### src/rtl/uart_tx_param.sv
// Parametrised UART transmitter with valid/ready input, a one-word holding buffer
// for gap-free back-to-back frames, optional parity and one or two stop bits.
module uart_tx_param #(
    parameter int unsigned CLKS_PER_BIT = 16,
    parameter int unsigned DATA_BITS    = 8,
    parameter int unsigned PARITY_MODE  = 0,
    parameter int unsigned STOP_BITS    = 1
) (
    input  logic                 clk,
    input  logic                 reset_n,
    input  logic                 tx_valid,
    input  logic [DATA_BITS-1:0] tx_din,
    output logic                 tx_ready,
    output logic                 tx_data,
    output logic                 tx_busy,
    output logic                 tx_done
);

    localparam int unsigned BAUD_W = (CLKS_PER_BIT > 1) ? $clog2(CLKS_PER_BIT) : 1;
    localparam int unsigned BIT_W  = 4;

    localparam logic [BAUD_W-1:0] BAUD_LAST = BAUD_W'(CLKS_PER_BIT - 1);
    localparam logic [BIT_W-1:0]  DATA_LAST = BIT_W'(DATA_BITS - 1);
    localparam logic [BIT_W-1:0]  STOP_LAST = BIT_W'(STOP_BITS - 1);
    localparam logic              PAR_ODD   = 1'(PARITY_MODE == 2);
    localparam logic              HAS_PAR   = 1'(PARITY_MODE != 0);

    typedef enum logic [2:0] {
        S_IDLE,
        S_START,
        S_DATA,
        S_PARITY,
        S_STOP
    } state_e;

    state_e               state_q, state_d;
    logic [BAUD_W-1:0]    baud_q, baud_d;
    logic [BIT_W-1:0]     bit_q, bit_d;
    logic [DATA_BITS-1:0] shift_q, shift_d;
    logic                 par_q, par_d;
    logic [DATA_BITS-1:0] hold_q, hold_d;
    logic                 hold_full_q, hold_full_d;
    logic                 ready_q, ready_d;
    logic                 data_q, data_d;
    logic                 busy_q, busy_d;
    logic                 done_q, done_d;

    logic accept;
    logic bit_end;

    assign accept  = tx_valid && ready_q;
    assign bit_end = (baud_q == BAUD_LAST);

    // Next-state and next-output computation
    always_comb begin
        state_d     = state_q;
        baud_d      = baud_q;
        bit_d       = bit_q;
        shift_d     = shift_q;
        par_d       = par_q;
        hold_d      = hold_q;
        hold_full_d = hold_full_q;
        done_d      = 1'b0;

        if (accept && (state_q != S_IDLE)) begin
            hold_d      = tx_din;
            hold_full_d = 1'b1;
        end

        if (state_q != S_IDLE) begin
            baud_d = bit_end ? '0 : baud_q + 1'b1;
        end

        case (state_q)
            S_IDLE: begin
                baud_d = '0;
                bit_d  = '0;
                if (accept) begin
                    shift_d = tx_din;
                    par_d   = (^tx_din) ^ PAR_ODD;
                    state_d = S_START;
                end
            end
            S_START: begin
                if (bit_end) begin
                    state_d = S_DATA;
                    bit_d   = '0;
                end
            end
            S_DATA: begin
                if (bit_end) begin
                    shift_d = shift_q >> 1;
                    if (bit_q == DATA_LAST) begin
                        state_d = HAS_PAR ? S_PARITY : S_STOP;
                        bit_d   = '0;
                    end else begin
                        bit_d = bit_q + 1'b1;
                    end
                end
            end
            S_PARITY: begin
                if (bit_end) begin
                    state_d = S_STOP;
                    bit_d   = '0;
                end
            end
            S_STOP: begin
                if (bit_end) begin
                    if (bit_q == STOP_LAST) begin
                        done_d = 1'b1;
                        bit_d  = '0;
                        // Chain straight into the next frame when a word is waiting
                        if (hold_full_q) begin
                            shift_d     = hold_q;
                            par_d       = (^hold_q) ^ PAR_ODD;
                            hold_full_d = 1'b0;
                            state_d     = S_START;
                        end else if (accept) begin
                            shift_d     = tx_din;
                            par_d       = (^tx_din) ^ PAR_ODD;
                            hold_full_d = 1'b0;
                            state_d     = S_START;
                        end else begin
                            state_d = S_IDLE;
                        end
                    end else begin
                        bit_d = bit_q + 1'b1;
                    end
                end
            end
            default: begin
                state_d = S_IDLE;
            end
        endcase

        ready_d = !hold_full_d;
        busy_d  = (state_d != S_IDLE) || hold_full_d;

        case (state_d)
            S_START:  data_d = 1'b0;
            S_DATA:   data_d = shift_d[0];
            S_PARITY: data_d = par_d;
            default:  data_d = 1'b1;
        endcase
    end

    always_ff @(posedge clk or negedge reset_n) begin
        if (!reset_n) begin
            state_q     <= S_IDLE;
            baud_q      <= '0;
            bit_q       <= '0;
            shift_q     <= '0;
            par_q       <= 1'b0;
            hold_q      <= '0;
            hold_full_q <= 1'b0;
            ready_q     <= 1'b1;
            data_q      <= 1'b1;
            busy_q      <= 1'b0;
            done_q      <= 1'b0;
        end else begin
            state_q     <= state_d;
            baud_q      <= baud_d;
            bit_q       <= bit_d;
            shift_q     <= shift_d;
            par_q       <= par_d;
            hold_q      <= hold_d;
            hold_full_q <= hold_full_d;
            ready_q     <= ready_d;
            data_q      <= data_d;
            busy_q      <= busy_d;
            done_q      <= done_d;
        end
    end

    assign tx_ready = ready_q;
    assign tx_data  = data_q;
    assign tx_busy  = busy_q;
    assign tx_done  = done_q;

endmodule

### config.mk
export PLATFORM = ihp-sg13g2
export DESIGN_NAME = uart_tx_param
export DESIGN_NICKNAME = d
export VERILOG_FILES = /design/src/rtl/uart_tx_param.sv
export SDC_FILE = /design/constraint.sdc
export NUM_CORES = 1
export LEC_CHECK = 0
export BUFFER_PORTS_ARGS = -buffer_cell sg13g2_buf_2
export CAP_MARGIN = 5
export CORE_MARGIN = 25
export CORE_UTILIZATION = 45
export DETAILED_ROUTE_END_ITERATION = 16
export PLACE_DENSITY = 0.67
export SLEW_MARGIN = 10
export SYNTH_ARGS = -nofsm -noshare
export SYNTH_HDL_FRONTEND = slang
export SYNTH_SLANG_ARGS = --single-unit
### constraint.sdc
create_clock -name clk -period 1.2 [get_ports clk]
set_input_delay 0.24 -clock clk [delete_from_list [all_inputs] [get_ports clk]]
set_output_delay 0.24 -clock clk [all_outputs]
set_load 0.01 [all_outputs]
==> results_dict.tcl, run 1 <==
set metrics [dict create \
    drcViolationCount 0 \
    rsz0062_at_grt "yes" \
    yosys.area_share.simple 0.222 \
    drv_cap 0 \
    reg2reg_slack_ns 0.02 \
    crit_start "baud_q[3]" \
    finalCritPeriodShare 0.985 \
    cts_buffers 9 \
    cp-endpoint "shift_q[7]" \
    start_util 0.469 \
    status "finished, final reports clean" \
    grt_max_degree 9 \
    synthFlopType "dfrbpq_1" \
    yosys.area_share.xor_xnor 0.0744 \
    crit_fanout 8 \
    rr_worst_depth 7 \
    h-tree-depth 3 \
    portBuffers 14 \
    ir_drop_v 0.0208 \
    dr_wl_metal3_mm 2.59 \
    critical_path_depth 7 \
    leakagePower_nw 221 \
    p_int_mw 2.76 \
    slowest_stage "and4_2" \
    critPathCaptureType "flop" \
    fin_crit_ns 1.18 \
    power.switching_uw 905 \
    n_tap_cell 0 \
    grt_pass1_wl_mm 9.09 \
    power_density_nw_per_um2 964 \
    clock_skew_ns 0.00817 \
    cpMostUsedCell "nand2_1" \
    nFillCells 402 \
    swShare 0.247 \
    p_clk_frac 0.154 \
    critPathLaunchType "flop" \
    nets 260 \
    final_common_cell "dfrbpq_1" \
    tightest_slew_ns 0.216 \
    synth.distinct_cells 30 \
    overflow 0 \
    arrival_ns 1.29 \
    syn-cell-area_um2 3310 \
    viasPerCell 6.16 \
    cts.clk_slew.worst_paths_ns 0.04 \
    synthesis.nets 206 \
    track_usage 0.0453 \
    synth_warnings 1 \
    drtIter0Drc 115 \
    place_area_um2 3530 \
    crit_chain "and4_2, nand4_1, buf_2, nor2_2, buf_1, nand2_1, nand2_1" \
    setup_viol 0 \
    coreArea_um2 7070 \
    ys_ff_latch 33 \
    postLayoutCellArea_um2 3810 \
    hold_viol 0 \
    first_global_vias 1545 \
    drv_fanout 0 \
    max_slew_margin 0.914 \
    first_pass_iters 4 \
    path_buf_inv 2 \
    r2r_start "baud_q[3]" \
    ant_nets 0 \
    pre_cts_slack_ns -0.0135 \
    antenna_found_initial 0 \
    top_layer "Metal4" \
    avgRoutedWirePerCell_um 22.7 \
    dr_wl_metal4_um 184 \
    syn_inst 195 \
    fp-row-count 22 \
    seqPwrFrac 0.607 \
    required_ns 1.31 \
    routed_wl_mm 5.77 \
    synthMuxAreaShare 0.0547 \
    clk_latency_ns 0.23 \
    combinationalPowerShare 0.240 \
    cts_tree "built" \
    antenna_cells 0 \
    path_delay_family "simple AND/OR/NAND/NOR gates" \
    area_delta_synth_final_pct 14.8 \
    ioPinCount 15 \
    clkSinkCount 33 \
    finalWeightedCongestion 0.491 \
    clockBufferDepth 2 \
    drive_above_1_share 0.169 \
    path_class "reg2reg" \
    die_y_um 136 \
    min_path_type "in2reg" \
    die_area_um2 18400 \
    fp.dieW_um 136 \
    synth_comb_area_leader "simple AND/OR/NAND/NOR gates" \
    synth_compound_area_frac 0.108 \
    min_path_cells 3 \
    max_stage_delay_ns 0.23 \
    drv_slew 0 \
    worst_slack_ns 0.0176 \
    hold_ws_ns 0.226 \
    seq_area_frac_synth 0.488 \
    metal2_length_mm 3.00 \
    utilization 0.539 \
    vias 1565 \
    r2r_end "shift_q[7]" \
    final_cell_mix "dfrbpq_1 (30), buf_1 (28), nand2_1 (26)" \
    dp_hpwl_mm 4.20 \
    cts_root_buf "buf_4" \
    syn_area_per_cell_um2 17.0 \
    fmax_mhz 846 \
]
==> kinds of logic (layout without fill, tap and decap cells) <==
logic type      Yosys count  in the layout
buf+inv                  19             78
flops                    33             33
compound gates           35             35
simple gates             81             81
mux                      10             10
xor+xnor                 17             17
==> how the worst min path moves through the flow <==
| stage | start | end |
|---|---|---|
| after CTS | tx_din[6] | shift_q[6] |
| final | tx_din[6] | shift_q[6] |
| after global placement | shift_q[1] | shift_q[1] |
| after detailed placement | shift_q[1] | shift_q[1] |
| after global routing | tx_din[1] | hold_q[1] |
| after floorplan | shift_q[1] | shift_q[1] |
==> power groups by stage <==
stage	registers, mW	clock network [mW]	logic (mW)
after floorplan	2.16	0	0.704
after global placement	2.23	0	0.851
after detailed placement	2.23	0	0.874
after CTS	2.22	0.585	0.879
after global routing	2.26	0.629	0.971
final	2.22	0.564	0.879
==> timing repair <==
item                                    4_1_cts  5_1_grt
endpoints found under the setup margin        7       10
hold buffers                                  0        0
setup buffers                                 1       11
resized for setup                             2        5
pin swaps                                     2        7
==> per-layer routing <==
| layer | vias up | global-route usage |
|---|---|---|
| Metal2 | 712 | 0.108 |
| Metal1 | 819 | - |
| Metal3 | 34 | 0.0761 |
| Metal5 | - | 0 |
| Metal4 | 0 | 0.000768 |
==> flip-flops by register name, summed over array words and instances, names as in the netlist <==
signal	cells
tx_ready	1
state_q	3
tx_data	1
bit_q	4
hold_q	8
hold_full_q	1
baud_q	4
tx_busy	1
tx_done	1
shift_q	8
par_q	1
==> per-stage QoR <==
stage / instances / power [mW] / setup TNS, ns
2_1_floorplan: 195 / 2.87 / 0
4_1_cts: 243 / 3.69 / 0
6_report: 254 / 3.67 / 0
5_1_grt: 254 / 3.86 / -0.190
3_3_place_gp: 226 / 3.08 / 0
3_5_place_dp: 226 / 3.11 / -0.0430
==> layout make-up <==
class / count / area, um^2 / share of cell area
Timing Repair Buffer: 51 / 426 / 0.112
Multi-Input combinational cell: 143 / 1530 / 0.402
Inverter: 11 / 59.9 / 0.0157
Clock inverter: 7 / 38.1 / 0.0100
Sequential cell: 33 / 1620 / 0.426
Clock buffer: 9 / 131 / 0.0343
==> worst reg2reg max path, stage by stage (launching register included) <==
cell      delay, ns
dfrbpq_1       0.21
and4_2         0.23
nand4_1        0.14
buf_2          0.14
nor2_2         0.15
buf_1          0.12
nand2_1        0.05
nand2_1        0.03
==> cell usage after synthesis (3+ instances only) <==
cell type	n	share of area
a21oi_1	9	0.025
a221oi_1	3	0.013
a22oi_1	12	0.039
and2_1	5	0.014
buf_1	3	0.0066
buf_8	3	0.021
dfrbpq_1	33	0.49
inv_1	11	0.018
mux2_1	10	0.055
nand2_1	26	0.057
nand3_1	13	0.036
nand3b_1	4	0.015
nand4_1	5	0.016
nor2_1	12	0.026
nor2b_1	3	0.0082
o21ai_1	10	0.027
xnor2_1	13	0.057
xor2_1	4	0.018
(Power assumes the default switching activity.)
==> run 2, diff against run 1 <==
Settings changed: CORE_UTILIZATION 45 to 40, GPL_TIMING_DRIVEN set to 0, PLACE_DENSITY 0.67 to unset.
==> results_dict.tcl, run 2 (synthesized netlist as in run 1, its figures left out) <==
set metrics [dict create \
    ioPinCount 15 \
    required_ns 1.29 \
    finalCritPeriodShare 0.988 \
    place_inst 220 \
    ant_nets 0 \
    vias 1532 \
    h-tree-depth 3 \
    fp-row-count 23 \
    cts_root_buf "buf_4" \
    pre_cts_slack_ns -0.374 \
    dr_wl_metal4_um 229 \
    p_total_mw 3.79 \
    fin_crit_ns 1.19 \
    power_density_nw_per_um2 950 \
    grt_max_degree 9 \
    drv_slew 0 \
    clk_latency_ns 0.22 \
    overflow 0 \
    final_common_cell "dfrbpq_1" \
    tightest_slew_ns 0.252 \
    hold_viol 0 \
    finalWeightedCongestion 0.475 \
    die_area_um2 19900 \
    routed_wl_mm 6.08 \
    portBuffers 14 \
    avgRoutedWirePerCell_um 24.0 \
    fin_cells 253 \
    metal2_length_mm 3.27 \
    track_usage 0.0442 \
    dp_hpwl_mm 4.33 \
    hold_ws_ns 0.227 \
    drv_fanout 0 \
    min_path_type "in2reg" \
    dr_wl_metal3_mm 2.50 \
    multiInputGateArea_um2 1550 \
    coreArea_um2 7850 \
    start_util 0.423 \
    cts_tree "built" \
    regArea_um2 1630 \
    top_layer "Metal5" \
    first_pass_iters 5 \
    viasPerCell 6.06 \
    status "finished, final reports clean" \
    drcViolationCount 0 \
    worst_slack_ns 0.0146 \
    setup_viol 0 \
    cts_buffers 9 \
    rsz0062_at_grt "yes" \
    clockBufferDepth 2 \
    ir_drop_v 0.00813 \
    antenna_found_initial 0 \
    grt_pass1_wl_mm 9.66 \
    path_class "reg2reg" \
    drive_above_1_share 0.233 \
    max_slew_margin 0.899 \
    clock_skew_ns 0.00300 \
    drv_cap 0 \
    final_cell_mix "dfrbpq_1 (27), nand2_1 (23), buf_1 (21)" \
    clkSinkCount 33 \
    drtIter0Drc 85 \
    crit_fanout 8 \
    critPathLaunchType "flop" \
    leakagePower_nw 262 \
    critPathCaptureType "flop" \
    antenna_cells 0 \
    area_delta_synth_final_pct 20.4 \
    n_tap_cell 0 \
    nFillCells 469 \
    fmax_mhz 844 \
    die_y_um 141 \
    cts.clk_slew.worst_paths_ns 0.04 \
    largestRegisters "hold_q: 8 flops, shift_q: 8 flops" \
    first_global_vias 1547 \
    arrival_ns 1.27 \
    nets 259 \
    fp.dieW_um 141 \
]
[run 2: cell types whose count changed in the layout (fill, tap and decap cells not counted), moves of 3 or more]
cell      previous run  this run
buf_2               22        18
nand2_2              0         3
dfrbpq_1            30        27
buf_8                1         8
dfrbpq_2             3         6
buf_1               28        21
nand2_1             26        23
[run 2: final cells by class]
type,instances,share of cell area
timing repair buffer,44,0.124
inverter,11,0.0155
multi-input combinational,143,0.389
clock buffer,9,0.0327
sequential,33,0.408
buffer,6,0.0214
clock inverter,7,0.00955
[run 2: routing by layer]
layer	vias up	track usage
Metal5	-	0
Metal4	8	0.00141
Metal2	655	0.111
Metal1	818	-
Metal3	51	0.0698
[run 2: what timing repair did]
action / in CTS / in global routing
gates resized for setup: 21 / 10
endpoints found under the setup margin: 21 / 14
hold buffers: 0 / 0
setup buffers: 13 / 6
pin swaps: 11 / 17
[run 2: where the power goes]
group          switching, mW  internal [mW]  total [mW]
sequential             0.165           2.02        2.19
clock                  0.270          0.292       0.562
combinational          0.493          0.548        1.04
[run 2: critical path, stage by stage (launching register included)]
cell	delay, ns
dfrbpq_1	0.19
buf_1	0.10
buf_4	0.11
nor3_2	0.17
buf_8	0.12
and2_2	0.11
mux2_1	0.17
a22oi_1	0.09
[run 2: worst paths after layout]
path | start | end | slack, ns | cells past startpoint
worst max-delay path | state_q[1] | tx_data | 0.01 | 7
worst min-delay path | tx_din[1] | shift_q[1] | 0.23 | 3
worst max register to register | state_q[1] | tx_data | 0.01 | 7
worst min register to register | shift_q[1] | shift_q[1] | 0.32 | 2
max in group asynchronous | reset_n | baud_q[1] | 0.48 | 3
min in group asynchronous | reset_n | state_q[2] | 0.35 | 2
[run 2: through the flow]
step	util	cell area, um^2	setup TNS [ns]
final	0.509	3990	0
after floorplan	-	3310	0
after CTS	0.497	3900	-0.00835
after detailed placement	0.449	3520	-5.54
after global placement	0.439	3440	-2.85
after global routing	0.509	3990	-0.567
==> run 3, diff against run 2 <==
Settings changed: BUFFER_PORTS_ARGS -buffer_cell sg13g2_buf_2 to unset, CORE_UTILIZATION 40 to 52, DONT_BUFFER_PORTS set to 1, PLACE_DENSITY set to 0.72.
==> results_dict.tcl, run 3 (synthesized netlist as in run 1, its figures left out) <==
set metrics [dict create \
    status "finished with violations" \
    failed_checks "setup timing" \
    fin_crit_ns 1.22 \
    largestRegisters "hold_q: 8 flops, shift_q: 8 flops" \
    min_path_type "in2async" \
    fmax_mhz 818 \
    clk_latency_ns 0.22 \
    grtUsagemetal4 0 \
    seqPwrFrac 0.586 \
    leakagePower_nw 158 \
    antenna_found_initial 0 \
    arrival_ns 1.31 \
    metal2_usage 0.133 \
    required_ns 1.29 \
    hold_viol 0 \
    final_cell_mix "nand2_1 (25), dfrbpq_1 (24), buf_1 (17), inv_1 (17)" \
    postLayoutCellArea_um2 3780 \
    hold_ws_ns 0.117 \
    fin_cells 236 \
    track_usage 0.0519 \
    avgRoutedWirePerCell_um 27.2 \
    drv_fanout 0 \
    p_int_mw 2.81 \
    grt_pass1_wl_mm 9.92 \
    max_slew_margin 0.903 \
    ir_drop_v 0.00379 \
    drive_above_1_share 0.191 \
    fp-row-count 20 \
    coreArea_um2 5990 \
    clkSinkCount 33 \
    h-tree-depth 3 \
    first_pass_iters 4 \
    nFillCells 314 \
    clock_skew_ns 0.00677 \
    worst_slack_ns -0.0223 \
    utilization 0.632 \
    final_common_cell "nand2_1" \
    top_usage_layer "Metal2" \
    critPathLaunchType "flop" \
    overflow 0 \
    combinationalPowerShare 0.258 \
    drtIter0Drc 139 \
    setup_viol 1 \
    viasPerCell 6.68 \
    rsz0062_at_grt "yes" \
    finalWeightedCongestion 0.461 \
    ant_nets 0 \
    start_util 0.554 \
    vias 1577 \
    area_delta_synth_final_pct 14.1 \
    p_clk_frac 0.156 \
    cts_tree "built" \
    cts_root_buf "buf_4" \
    portBuffers 0 \
    place_area_um2 3360 \
    die_y_um 130 \
    power_density_nw_per_um2 992 \
    nets 242 \
    finalCritPeriodShare 1.02 \
    cts_buffers 9 \
    die_area_um2 16900 \
    grt_max_degree 34 \
    metal3_usage 0.0805 \
    routed_wl_mm 6.42 \
    drcViolationCount 0 \
    tns_ns -0.0223 \
    p_total_mw 3.75 \
    fp.dieW_um 130 \
    place_inst 201 \
    swShare 0.250 \
    pre_cts_slack_ns -0.375 \
    first_global_vias 1544 \
    antenna_cells 0 \
    n_tap_cell 0 \
    cts.clk_slew.worst_paths_ns 0.04 \
    cts_hold_buffers 0 \
    crit_fanout 8 \
    power.switching_uw 940 \
    drv_slew 0 \
    tightest_slew_ns 0.243 \
    dp_hpwl_mm 4.24 \
    critPathCaptureType "flop" \
    drv_cap 0 \
    ioPinCount 15 \
    path_class "reg2reg" \
    clockBufferDepth 2 \
]
[run 3: worst max-delay path, cell delays in order (launching register included)]
cell	delay (ns)
dfrbpq_2	0.20
buf_8	0.08
buf_2	0.13
nor3_2	0.12
nor2_1	0.06
buf_1	0.08
buf_4	0.11
o21ai_1	0.17
nand4_1	0.14
[run 3: worst paths after layout]
path,from,to,slack (ns),depth (start not counted)
setup / recovery,state_q[0],tx_busy,-0.02,8
min in group clk,tx_din[0],hold_q[0],0.14,1
hold / removal,reset_n,hold_q[4],0.12,0
max in group asynchronous,reset_n,shift_q[7],1.05,0
hold reg to reg,shift_q[4],shift_q[4],0.32,2
setup reg to reg,state_q[0],tx_busy,-0.02,8
[run 3: power by group through the flow]
stage | registers, mW | logic, mW | clock network (mW)
after floorplan | 2.16 | 0.704 | 0
final | 2.20 | 0.967 | 0.587
after CTS | 2.19 | 0.942 | 0.602
after global placement | 2.20 | 0.821 | 0
after global routing | 2.23 | 1.07 | 0.656
after detailed placement | 2.22 | 0.855 | 0
[run 3: metal layers]
metal   wire length, um  vias to the layer above  share of wire
Metal1                -                      783              -
Metal2             3250                      718           0.51
Metal3             2730                       76           0.43
Metal4              432                        0          0.067
Metal5                0                        -              0
[run 3: layout make-up]
| cell class | instances | area [um^2] | area share |
|---|---|---|---|
| multi-input combinational | 143 | 1540 | 0.407 |
| sequential | 33 | 1630 | 0.432 |
| inverter | 11 | 61.7 | 0.0163 |
| clock inverter | 7 | 38.1 | 0.0101 |
| clock buffer | 9 | 131 | 0.0345 |
| buffer | 6 | 85.3 | 0.0226 |
| timing repair buffer | 27 | 292 | 0.0773 |
[run 3: what timing repair did]
item                       4_1_cts  5_1_grt
setup endpoints to repair       21       15
gates resized for setup         17       13
pin swaps                        6       27
setup buffers                   11       10
